File: config.mk
export PLATFORM = asap7
export DESIGN_NAME = hazard_ctrl_unit_flat
export DESIGN_NICKNAME = d
export VERILOG_FILES = /design/src/rtl/hazard_ctrl_if.sv /design/src/rtl/hazard_ctrl_unit.sv /design/src/flat_wrapper.sv
export SDC_FILE = /design/constraint.sdc
export NUM_CORES = 1
export LEC_CHECK = 0
export BUFFER_PORTS_ARGS = -buffer_cell BUFx2_ASAP7_75t_R
export CORE_MARGIN = 1
export CORE_UTILIZATION = 57
export CORNER = BC
export CTS_BUF_LIST = BUFx4_ASAP7_75t_R BUFx8_ASAP7_75t_R
export DETAILED_ROUTE_END_ITERATION = 10
export PLACE_DENSITY = 0.88
export SYNTH_ARGS = -nofsm -noshare
export SYNTH_HDL_FRONTEND = slang
export SYNTH_SLANG_ARGS = --single-unit
File: constraint.sdc
# times in ps, capacitances in fF
create_clock -name clk_i -period 723 [get_ports clk_i]
set_clock_uncertainty 20 [all_clocks]
set_input_delay 108.45 -clock clk_i [delete_from_list [all_inputs] [get_ports clk_i]]
set_output_delay 108.45 -clock clk_i [all_outputs]
set_load 3 [all_outputs]
File: src/rtl/hazard_ctrl_if.sv
// Bundle between the ID-stage pipeline control and the hazard control unit.
// The pipeline side is the master; the hazard unit is the slave.
interface hazard_ctrl_if #(
    parameter int REG_AW = 5,
    parameter int CNT_W  = 16
);
    logic [6:0]        id_opcode_i;
    logic              br_valid_i;
    logic              br_taken_i;
    logic              id_ex_memRead_i;
    logic [REG_AW-1:0] id_ex_regDest_i;
    logic [REG_AW-1:0] if_id_addrSrc1_i;
    logic [REG_AW-1:0] if_id_addrSrc2_i;
    logic              if_id_useSrc1_i;
    logic              if_id_useSrc2_i;
    logic              dmem_req_i;
    logic              dmem_ready_i;
    logic              stall_o;
    logic              flush_o;
    logic              freeze_o;
    logic              ctrlHazard_o;
    logic [CNT_W-1:0]  stall_cnt_o;
    logic [CNT_W-1:0]  flush_cnt_o;

    modport master (
        output id_opcode_i, br_valid_i, br_taken_i, id_ex_memRead_i, id_ex_regDest_i,
               if_id_addrSrc1_i, if_id_addrSrc2_i, if_id_useSrc1_i, if_id_useSrc2_i,
               dmem_req_i, dmem_ready_i,
        input  stall_o, flush_o, freeze_o, ctrlHazard_o, stall_cnt_o, flush_cnt_o
    );

    modport slave (
        input  id_opcode_i, br_valid_i, br_taken_i, id_ex_memRead_i, id_ex_regDest_i,
               if_id_addrSrc1_i, if_id_addrSrc2_i, if_id_useSrc1_i, if_id_useSrc2_i,
               dmem_req_i, dmem_ready_i,
        output stall_o, flush_o, freeze_o, ctrlHazard_o, stall_cnt_o, flush_cnt_o
    );
endinterface

File: src/rtl/hazard_ctrl_unit.sv
// Sequential hazard control: load-use stall held for LOAD_LAT cycles, branch flush
// stretched over FLUSH_CYC cycles, memory-wait freeze and saturating event counters.
module hazard_ctrl_unit #(
    parameter int REG_AW    = 5,
    parameter int LOAD_LAT  = 1,
    parameter int FLUSH_CYC = 1,
    parameter int CNT_W     = 16
) (
    input logic          clk_i,
    input logic          rst_i,
    hazard_ctrl_if.slave bus
);
    localparam int MAX_LAT = (LOAD_LAT > FLUSH_CYC) ? LOAD_LAT : FLUSH_CYC;
    localparam int REM_W   = $clog2(MAX_LAT) + 1;
    localparam logic [REM_W-1:0] REM_ZERO     = {REM_W{1'b0}};
    localparam logic [REM_W-1:0] REM_ONE      = REM_W'(1);
    localparam logic [REM_W-1:0] LOAD_RELOAD  = REM_W'(LOAD_LAT - 1);
    localparam logic [REM_W-1:0] FLUSH_RELOAD = REM_W'(FLUSH_CYC - 1);
    localparam logic [CNT_W-1:0] CNT_MAX      = {CNT_W{1'b1}};
    localparam logic [CNT_W-1:0] CNT_ONE      = CNT_W'(1);

    typedef enum logic [1:0] {
        ST_RUN      = 2'd0,
        ST_LU_STALL = 2'd1,
        ST_FLUSH    = 2'd2
    } state_t;

    state_t            state_r, state_s;
    logic [REM_W-1:0]  rem_r, rem_s;
    logic [CNT_W-1:0]  stall_cnt_r, flush_cnt_r;
    logic              stall_s, flush_s, flush_evt_s;
    logic              hz_s, br_s, freeze_s, ctrl_s;

    assign br_s     = bus.br_valid_i & bus.br_taken_i;
    assign freeze_s = bus.dmem_req_i & ~bus.dmem_ready_i;
    assign hz_s     = bus.id_ex_memRead_i
                    & (bus.id_ex_regDest_i != {REG_AW{1'b0}})
                    & ((bus.if_id_useSrc1_i & (bus.id_ex_regDest_i == bus.if_id_addrSrc1_i))
                     | (bus.if_id_useSrc2_i & (bus.id_ex_regDest_i == bus.if_id_addrSrc2_i)));

    // Control-transfer opcode decode (branch, jal, jalr)
    always_comb begin
        ctrl_s = 1'b0;
        case (bus.id_opcode_i)
            7'b1100011: ctrl_s = 1'b1;
            7'b1101111: ctrl_s = 1'b1;
            7'b1100111: ctrl_s = 1'b1;
            default:    ctrl_s = 1'b0;
        endcase
    end

    // Next-state, remaining-cycle count and stall/flush decisions
    always_comb begin
        state_s     = state_r;
        rem_s       = rem_r;
        stall_s     = 1'b0;
        flush_s     = 1'b0;
        flush_evt_s = 1'b0;
        if (rst_i) begin
            state_s = ST_RUN;
            rem_s   = REM_ZERO;
        end else if (freeze_s) begin
            state_s = state_r;
            rem_s   = rem_r;
        end else begin
            case (state_r)
                ST_RUN, ST_LU_STALL: begin
                    if (br_s) begin
                        // A taken branch abandons any pending load-use stall
                        flush_s     = 1'b1;
                        flush_evt_s = 1'b1;
                        if (FLUSH_CYC > 1) begin
                            state_s = ST_FLUSH;
                            rem_s   = FLUSH_RELOAD;
                        end else begin
                            state_s = ST_RUN;
                            rem_s   = REM_ZERO;
                        end
                    end else if (state_r == ST_LU_STALL) begin
                        stall_s = 1'b1;
                        if (rem_r <= REM_ONE) begin
                            state_s = ST_RUN;
                            rem_s   = REM_ZERO;
                        end else begin
                            rem_s = rem_r - REM_ONE;
                        end
                    end else if (hz_s) begin
                        stall_s = 1'b1;
                        if (LOAD_LAT > 1) begin
                            state_s = ST_LU_STALL;
                            rem_s   = LOAD_RELOAD;
                        end else begin
                            state_s = ST_RUN;
                        end
                    end else begin
                        state_s = ST_RUN;
                    end
                end
                ST_FLUSH: begin
                    flush_s = 1'b1;
                    if (br_s) begin
                        flush_evt_s = 1'b1;
                        rem_s       = FLUSH_RELOAD;
                    end else if (rem_r <= REM_ONE) begin
                        state_s = ST_RUN;
                        rem_s   = REM_ZERO;
                    end else begin
                        rem_s = rem_r - REM_ONE;
                    end
                end
                default: begin
                    state_s = ST_RUN;
                    rem_s   = REM_ZERO;
                end
            endcase
        end
    end

    // State and remaining-cycle registers
    always_ff @(posedge clk_i) begin
        if (rst_i) begin
            state_r <= ST_RUN;
            rem_r   <= REM_ZERO;
        end else begin
            state_r <= state_s;
            rem_r   <= rem_s;
        end
    end

    // Saturating stall-cycle and flush-event counters
    always_ff @(posedge clk_i) begin
        if (rst_i) begin
            stall_cnt_r <= {CNT_W{1'b0}};
            flush_cnt_r <= {CNT_W{1'b0}};
        end else begin
            if (stall_s && (stall_cnt_r != CNT_MAX)) begin
                stall_cnt_r <= stall_cnt_r + CNT_ONE;
            end
            if (flush_evt_s && (flush_cnt_r != CNT_MAX)) begin
                flush_cnt_r <= flush_cnt_r + CNT_ONE;
            end
        end
    end

    assign bus.stall_o      = stall_s;
    assign bus.flush_o      = flush_s;
    assign bus.freeze_o     = freeze_s & ~rst_i;
    assign bus.ctrlHazard_o = ctrl_s;
    assign bus.stall_cnt_o  = stall_cnt_r;
    assign bus.flush_cnt_o  = flush_cnt_r;
endmodule

File: src/flat_wrapper.sv
// flat-port wrapper written by rule: the top's interface ports become plain ports
module hazard_ctrl_unit_flat 
#(
    parameter int REG_AW    = 5,
    parameter int LOAD_LAT  = 1,
    parameter int FLUSH_CYC = 1,
    parameter int CNT_W     = 16
)
  (clk_i, rst_i, bus_id_opcode_i, bus_br_valid_i, bus_br_taken_i, bus_id_ex_memRead_i, bus_id_ex_regDest_i, bus_if_id_addrSrc1_i, bus_if_id_addrSrc2_i, bus_if_id_useSrc1_i, bus_if_id_useSrc2_i, bus_dmem_req_i, bus_dmem_ready_i, bus_stall_o, bus_flush_o, bus_freeze_o, bus_ctrlHazard_o, bus_stall_cnt_o, bus_flush_cnt_o);
  hazard_ctrl_if #(.REG_AW(REG_AW), .CNT_W(CNT_W)) bus_i ();
  input logic clk_i;
  input logic rst_i;
  input wire logic [$bits(bus_i.id_opcode_i)-1:0] bus_id_opcode_i;
  input wire logic [$bits(bus_i.br_valid_i)-1:0] bus_br_valid_i;
  input wire logic [$bits(bus_i.br_taken_i)-1:0] bus_br_taken_i;
  input wire logic [$bits(bus_i.id_ex_memRead_i)-1:0] bus_id_ex_memRead_i;
  input wire logic [$bits(bus_i.id_ex_regDest_i)-1:0] bus_id_ex_regDest_i;
  input wire logic [$bits(bus_i.if_id_addrSrc1_i)-1:0] bus_if_id_addrSrc1_i;
  input wire logic [$bits(bus_i.if_id_addrSrc2_i)-1:0] bus_if_id_addrSrc2_i;
  input wire logic [$bits(bus_i.if_id_useSrc1_i)-1:0] bus_if_id_useSrc1_i;
  input wire logic [$bits(bus_i.if_id_useSrc2_i)-1:0] bus_if_id_useSrc2_i;
  input wire logic [$bits(bus_i.dmem_req_i)-1:0] bus_dmem_req_i;
  input wire logic [$bits(bus_i.dmem_ready_i)-1:0] bus_dmem_ready_i;
  output wire logic [$bits(bus_i.stall_o)-1:0] bus_stall_o;
  output wire logic [$bits(bus_i.flush_o)-1:0] bus_flush_o;
  output wire logic [$bits(bus_i.freeze_o)-1:0] bus_freeze_o;
  output wire logic [$bits(bus_i.ctrlHazard_o)-1:0] bus_ctrlHazard_o;
  output wire logic [$bits(bus_i.stall_cnt_o)-1:0] bus_stall_cnt_o;
  output wire logic [$bits(bus_i.flush_cnt_o)-1:0] bus_flush_cnt_o;
  assign bus_i.id_opcode_i = bus_id_opcode_i;
  assign bus_i.br_valid_i = bus_br_valid_i;
  assign bus_i.br_taken_i = bus_br_taken_i;
  assign bus_i.id_ex_memRead_i = bus_id_ex_memRead_i;
  assign bus_i.id_ex_regDest_i = bus_id_ex_regDest_i;
  assign bus_i.if_id_addrSrc1_i = bus_if_id_addrSrc1_i;
  assign bus_i.if_id_addrSrc2_i = bus_if_id_addrSrc2_i;
  assign bus_i.if_id_useSrc1_i = bus_if_id_useSrc1_i;
  assign bus_i.if_id_useSrc2_i = bus_if_id_useSrc2_i;
  assign bus_i.dmem_req_i = bus_dmem_req_i;
  assign bus_i.dmem_ready_i = bus_dmem_ready_i;
  assign bus_stall_o = bus_i.stall_o;
  assign bus_flush_o = bus_i.flush_o;
  assign bus_freeze_o = bus_i.freeze_o;
  assign bus_ctrlHazard_o = bus_i.ctrlHazard_o;
  assign bus_stall_cnt_o = bus_i.stall_cnt_o;
  assign bus_flush_cnt_o = bus_i.flush_cnt_o;
  hazard_ctrl_unit #(.REG_AW(REG_AW), .LOAD_LAT(LOAD_LAT), .FLUSH_CYC(FLUSH_CYC), .CNT_W(CNT_W)) u_core (.clk_i(clk_i), .rst_i(rst_i), .bus(bus_i));
endmodule
==> results of run 1 <==
report_power, final:
part / switching (W) / total (W) / internal, W
combinational: 0.00000582 / 0.0000129 / 0.00000710
sequential: 0.000000257 / 0.0000671 / 0.0000668
clock: 0.0000218 / 0.0000421 / 0.0000202
sequential cells by signal, indices dropped and copies added (netlist names):
signal and cells:
u_core.bus.flush_cnt_o 16, u_core.bus.stall_cnt_o 16
layout make-up:
class                      count  area [µm²]  area share (%)
clock buffer                   6      0.6124           1.881
multi-input combinational    131       14.45           44.38
clock inverter                 1     0.05832          0.1791
timing repair buffer          66       4.811           14.78
sequential                    32       9.331           28.66
tap                           48       1.400           4.299
inverter                      43       1.895           5.822
final timing paths:
kind                                        endpoint  slack [ps]  depth (start not counted)
max                                      bus_stall_o         310                          6
min          u_core.bus.stall_cnt_o[15]$_SDFFE_PP0P_          19                          1
max reg2reg  u_core.bus.stall_cnt_o[11]$_SDFFE_PP0P_         415                          6
min reg2reg  u_core.bus.stall_cnt_o[15]$_SDFFE_PP0P_          19                          1
cells by family (layout without fill, tap and decap cells):
family | Yosys count | count (layout)
AND/OR/NAND/NOR | 78 | 78
buffers and inverters | 49 | 116
flip-flops | 32 | 32
AO/OA/AOI/OAI | 40 | 40
XOR/XNOR | 13 | 13
worst max-delay path: stages:
cell     delay (ps)
BUFx2            22
INVx1            62
AND5x1           46
OAI21x1          15
INVx1             8
BUFx2            17
stage by stage:
step | area [µm²] | total power (W)
CTS | 32.56 | 0.0001225
detailed placement | 31.89 | 0.00008233
finish | 32.56 | 0.0001221
global placement | 31.89 | 0.00008215
global route | 32.56 | 0.0001247
floorplan | 26.26 | 0.00007730
synthesized netlist by cell type, drive strengths merged:
library cell	count	area, µm²
AND2	8	0.6998
AND3	16	1.429
AND4	2	0.2041
AND5	2	0.2333
AO21	12	1.050
AOI21	7	0.8165
AOI211	2	0.3499
AOI22	1	0.1458
BUF	6	0.5832
DFFHQN	32	9.331
INV	43	1.895
NAND2	11	0.9623
NAND3	3	0.7436
NOR2	7	0.6124
NOR3	3	0.4811
OA21	2	0.2041
OA211	7	0.8165
OA222	1	0.1750
OAI21	8	0.9331
OR2	2	0.1750
OR3	12	1.050
OR4	8	0.8165
OR5	4	0.4666
XNOR2	12	1.925
XOR2	1	0.1604
metal layers:
metal  wire length, µm  part of all wire [%]
M6                   0                     0
M2                 174                    35
M7                   0                     0
M4                  52                    11
M3                 232                    47
M5                  35                   7.1
==> flow_summary.toml, run 1 <==
[outcome]
status = "completed"

[sta]
slew_violations = 0
setup_ws_ps = 310.1
setup_tns_ps = 0
slew_headroom_pct = 60.37
holdWs_ps = 18.81
finalCritPeriodShare_pct = 57.11
final_hold_viol_count = 0
rsz0062_at_grt = "no"
setup_violations = 0
period_needed_ps = 412.9
tightest_slew_ps = 126.8
fmax_mhz = 2422

[logic_synthesis]
synth.yosys.seq_area_share_pct = 35.54
synth_cells = 212
synth-simple-area-share_pct = 29.98
synth_xor_area_share_pct = 7.940
synth_compound_area_share_pct = 17.10
yosys_warnings = 1
avgSynthCellArea_um2 = 0.1239
synthAdderAreaFrac_pct = 0
synth_fp_nets = 243
synth-seq-cells = 32
synth_cell_types = 29
netlist_area_um2 = 26.26
synth_comb_area_leader = "simple AND/OR/NAND/NOR gates"

[floorplanning]
ios = 67
initial_core_util_pct = 60.03
dieHeight_um = 8.787
core_area_um2 = 43.74
num_rows = 24
chipWidth_um = 8.787
dieArea_um2 = 77.21

[clock_tree]
cts_tree = "built"
htree_levels = 2
cts_hold_buffers = 0
cts_resized = 0
clk_latency_ps = 40
root_buffer = "BUFx4"
clkSlewWorstSetupHoldPaths_ps = 14
cts_setup_buffers = 0
clock_path_buffers = 2
clock_sinks = 32
numCtsBuffers = 5

[cells_and_area]
fin_util_pct = 74.43
nets = 310
syn2layout_area_growth_pct = 23.98
finalNonFillerCells = 327
antennaDiodeCount = 0
nFillCells = 239
drive_above_1_share_pct = 39.78
layout_commonest_cell = "BUFx2"
layout_common_cells = "BUFx2, INVx1, DFFHQNx1, AND3x1"

[critical_path]
cp_max_fo = 27
worstPathRequired_ps = 595
cp-startpoint = "rst_i"
endpoint_kind = "output port"
start_kind = "input pin"
r2r-start = "u_core.bus.stall_cnt_o[6]$_SDFFE_PP0P_"
path_class = "in -> out"
crit_arrival_ps = 284

[power]
power.density_nw_per_um2 = 3751
peakVddDrop_uv = 977.1
p_leak_nw = 19.97

[drt]
drtAntennaViolNets = 0
first_pass_iters = 4
drt_iter0_markers = 21
routedWlPerCell_um = 1.514
routed_wl_um = 495
viasPerCell = 6.321
drcViolationCount = 0
vias = 2067

[global_routing]
use_m4_pct = 3.378
m3_usage_pct = 15.99
grt_max_degree = 28
use_m2_pct = 16.91
grt_overflow = 0
grt_use_total_pct = 8.329
grt_pass1_wl_um = 828
grt_pass1_vias = 1987
grt_busiest_layer = "M2"

[hold_path]
hp-class = "reg -> reg"
hold_start = "u_core.bus.stall_cnt_o[15]$_SDFFE_PP0P_"

[placed_design]
dp.cells = 320
hpwl_um = 397.7
gp_congestion = 0.5078
port_buffers = 66
place_ws_ps = 313.6

[job]
cap_viol_max_count = 0
No activity file was read; power rests on OpenSTA's default activity.
==> run 2, diff against run 1 <==
--- a/config.mk
+++ b/config.mk
@@ -7,11 +7,11 @@
 export LEC_CHECK = 0
 export BUFFER_PORTS_ARGS = -buffer_cell BUFx2_ASAP7_75t_R
 export CORE_MARGIN = 1
-export CORE_UTILIZATION = 57
+export CORE_UTILIZATION = 48
 export CORNER = BC
 export CTS_BUF_LIST = BUFx4_ASAP7_75t_R BUFx8_ASAP7_75t_R
 export DETAILED_ROUTE_END_ITERATION = 10
-export PLACE_DENSITY = 0.88
+export PLACE_DENSITY = 0.79
 export SYNTH_ARGS = -nofsm -noshare
 export SYNTH_HDL_FRONTEND = slang
 export SYNTH_SLANG_ARGS = --single-unit
==> constraint.sdc (replaced) <==
# times in ps, capacitances in fF
create_clock -name clk_i -period 335 [get_ports clk_i]
set_clock_uncertainty 20 [all_clocks]
set_input_delay 50.25 -clock clk_i [delete_from_list [all_inputs] [get_ports clk_i]]
set_output_delay 50.25 -clock clk_i [all_outputs]
set_load 3 [all_outputs]
==> run 2 against run 1 <==
Effect of this change:
- clock-buffer cell count stayed put
- non-clock buffer count is 1 higher
- global-route usage is 1.0 points lower
- highest routed layer unchanged
==> flow_summary.toml, run 2 (synthesis results as in run 1) <==
[drt]
dr.max_layer_used = "M5"
wl_m4_um = 48
drtAntennaViolNets = 0
wirelength_m2_um = 176
wl_m3_um = 235
drcViolationCount = 0
first_pass_iters = 3
viasPerCell = 6.063
routed_wl_um = 499
drt_iter0_markers = 29
vias = 2025
routedWlPerCell_um = 1.494

[clock_tree]
clkSlewWorstSetupHoldPaths_ps = 15
clock_path_buffers = 2
numCtsBuffers = 5
cts_hold_buffers = 0
cts_tree = "built"
htree_levels = 2
clk_latency_ps = 40
cts_setup_buffers = 0
root_buffer = "BUFx4"
cts_resized = 0
clock_sinks = 32

[global_routing]
grt_pass1_wl_um = 829
grt_use_total_pct = 7.290
grt_overflow = 0
grt_max_degree = 27
grt_pass1_vias = 2049

[floorplanning]
dieHeight_um = 9.396
core_area_um2 = 53.54
chipWidth_um = 9.396
num_rows = 27
initial_core_util_pct = 49.05
ios = 67
dieArea_um2 = 88.28

[cells_and_area]
stdcell_area_um2 = 32.82
drive_above_1_share_pct = 40.00
antennaDiodeCount = 0
nets = 311
syn2layout_area_growth_pct = 24.98
layout_commonest_cell = "BUFx2"
layout_common_cells = "BUFx2, INVx1, DFFHQNx1, AND3x1"
fin_util_pct = 61.30

[critical_path]
cp_max_fo = 22
start_kind = "flip-flop"
cp_cell_sequence = "OR4x1, OR5x1, OR5x1, OA211x2, NAND2x1, OA211x2"
path_class = "reg -> reg"
crit_arrival_ps = 319
crit_path_max_incr_delay_ps = 54
cp_slowest_cell = "OA211x2"
cp.depth = 6
worstRegToRegCells = 6
endpoint_kind = "flip-flop"
crit_buf_inv = 0
worstPathRequired_ps = 348
cpLargestDelayFamily = "simple AND/OR/NAND/NOR gates"

[power]
power.density_nw_per_um2 = 8059
p_leak_nw = 20.04
peakVddDrop_uv = 1898

[sta]
rsz0062_at_grt = "no"
setup_violations = 0
setup_tns_ps = 0
final_hold_viol_count = 0
slew_violations = 0
tightest_slew_ps = 78.30
finalCritPeriodShare_pct = 91.50
period_needed_ps = 306.5
slew_headroom_pct = 75.53
fmax_mhz = 3262

[outcome]
status = "completed"

[placed_design]
port_buffers = 66
gp_congestion = 0.5276
hpwl_um = 410.1
place_area_um2 = 32.15

[hold_path]
hold_depth = 2
hp-class = "in -> reg"

[job]
cap_viol_max_count = 0
[run 2: path summary, 6_finish.rpt]
kind                                                 from                                 endpoint  slack [ps]
setup reg to reg   u_core.bus.stall_cnt_o[6]$_SDFFE_PP0P_   u_core.bus.stall_cnt_o[9]$_SDFFE_PP0P_          28
hold / removal                                      rst_i  u_core.bus.flush_cnt_o[15]$_SDFFE_PP0P_           7
setup / recovery   u_core.bus.stall_cnt_o[6]$_SDFFE_PP0P_   u_core.bus.stall_cnt_o[9]$_SDFFE_PP0P_          28
hold reg to reg   u_core.bus.stall_cnt_o[15]$_SDFFE_PP0P_  u_core.bus.stall_cnt_o[15]$_SDFFE_PP0P_          19
[run 2: area by class of cell]
cell class                      instances  area [µm²]
Clock buffer                            6      0.6124
Clock inverter                          1     0.05832
Fill cell                             300       20.72
Inverter                               43       1.895
Multi-Input combinational cell        131       14.45
Sequential cell                        32       9.331
Tap cell                               54       1.575
Timing Repair Buffer                   67       4.899
[run 2: layer usage]
metal / vias up / track usage [%]
M2: 1023 / 14.04
M1: 844 / -
M6: 0 / 0
M4: 46 / 3.586
M3: 112 / 14.20
M5: 0 / 3.992
M7: - / 0
[run 2: worst register-to-register path: stages, from the launching register on]
cell      delay [ps]
DFFHQNx1          52
OR4x1             41
OR5x1             42
OR5x1             33
OA211x2           54
NAND2x1           32
OA211x2           25
[run 2: where the power goes]
part / switching (W) / total (W) / internal (W)
clock network: 0.0000479 / 0.0000916 / 0.0000437
logic: 0.0000125 / 0.0000281 / 0.0000156
registers: 0.000000588 / 0.000145 / 0.000144
total: 0.0000609 / 0.000265 / 0.000204
[run 2: through the flow]
stage	setup WS (ps)	hold WS (ps)	total power, W	std cells
CTS	30.01	7.646	0.0002654	334
detailed placement	25.91	18.70	0.0001781	327
finish	28.47	7.356	0.0002645	334
floorplan	53.22	16.71	0.0001668	212
global placement	28.11	18.61	0.0001777	327
global route	21.40	6.709	0.0002709	334
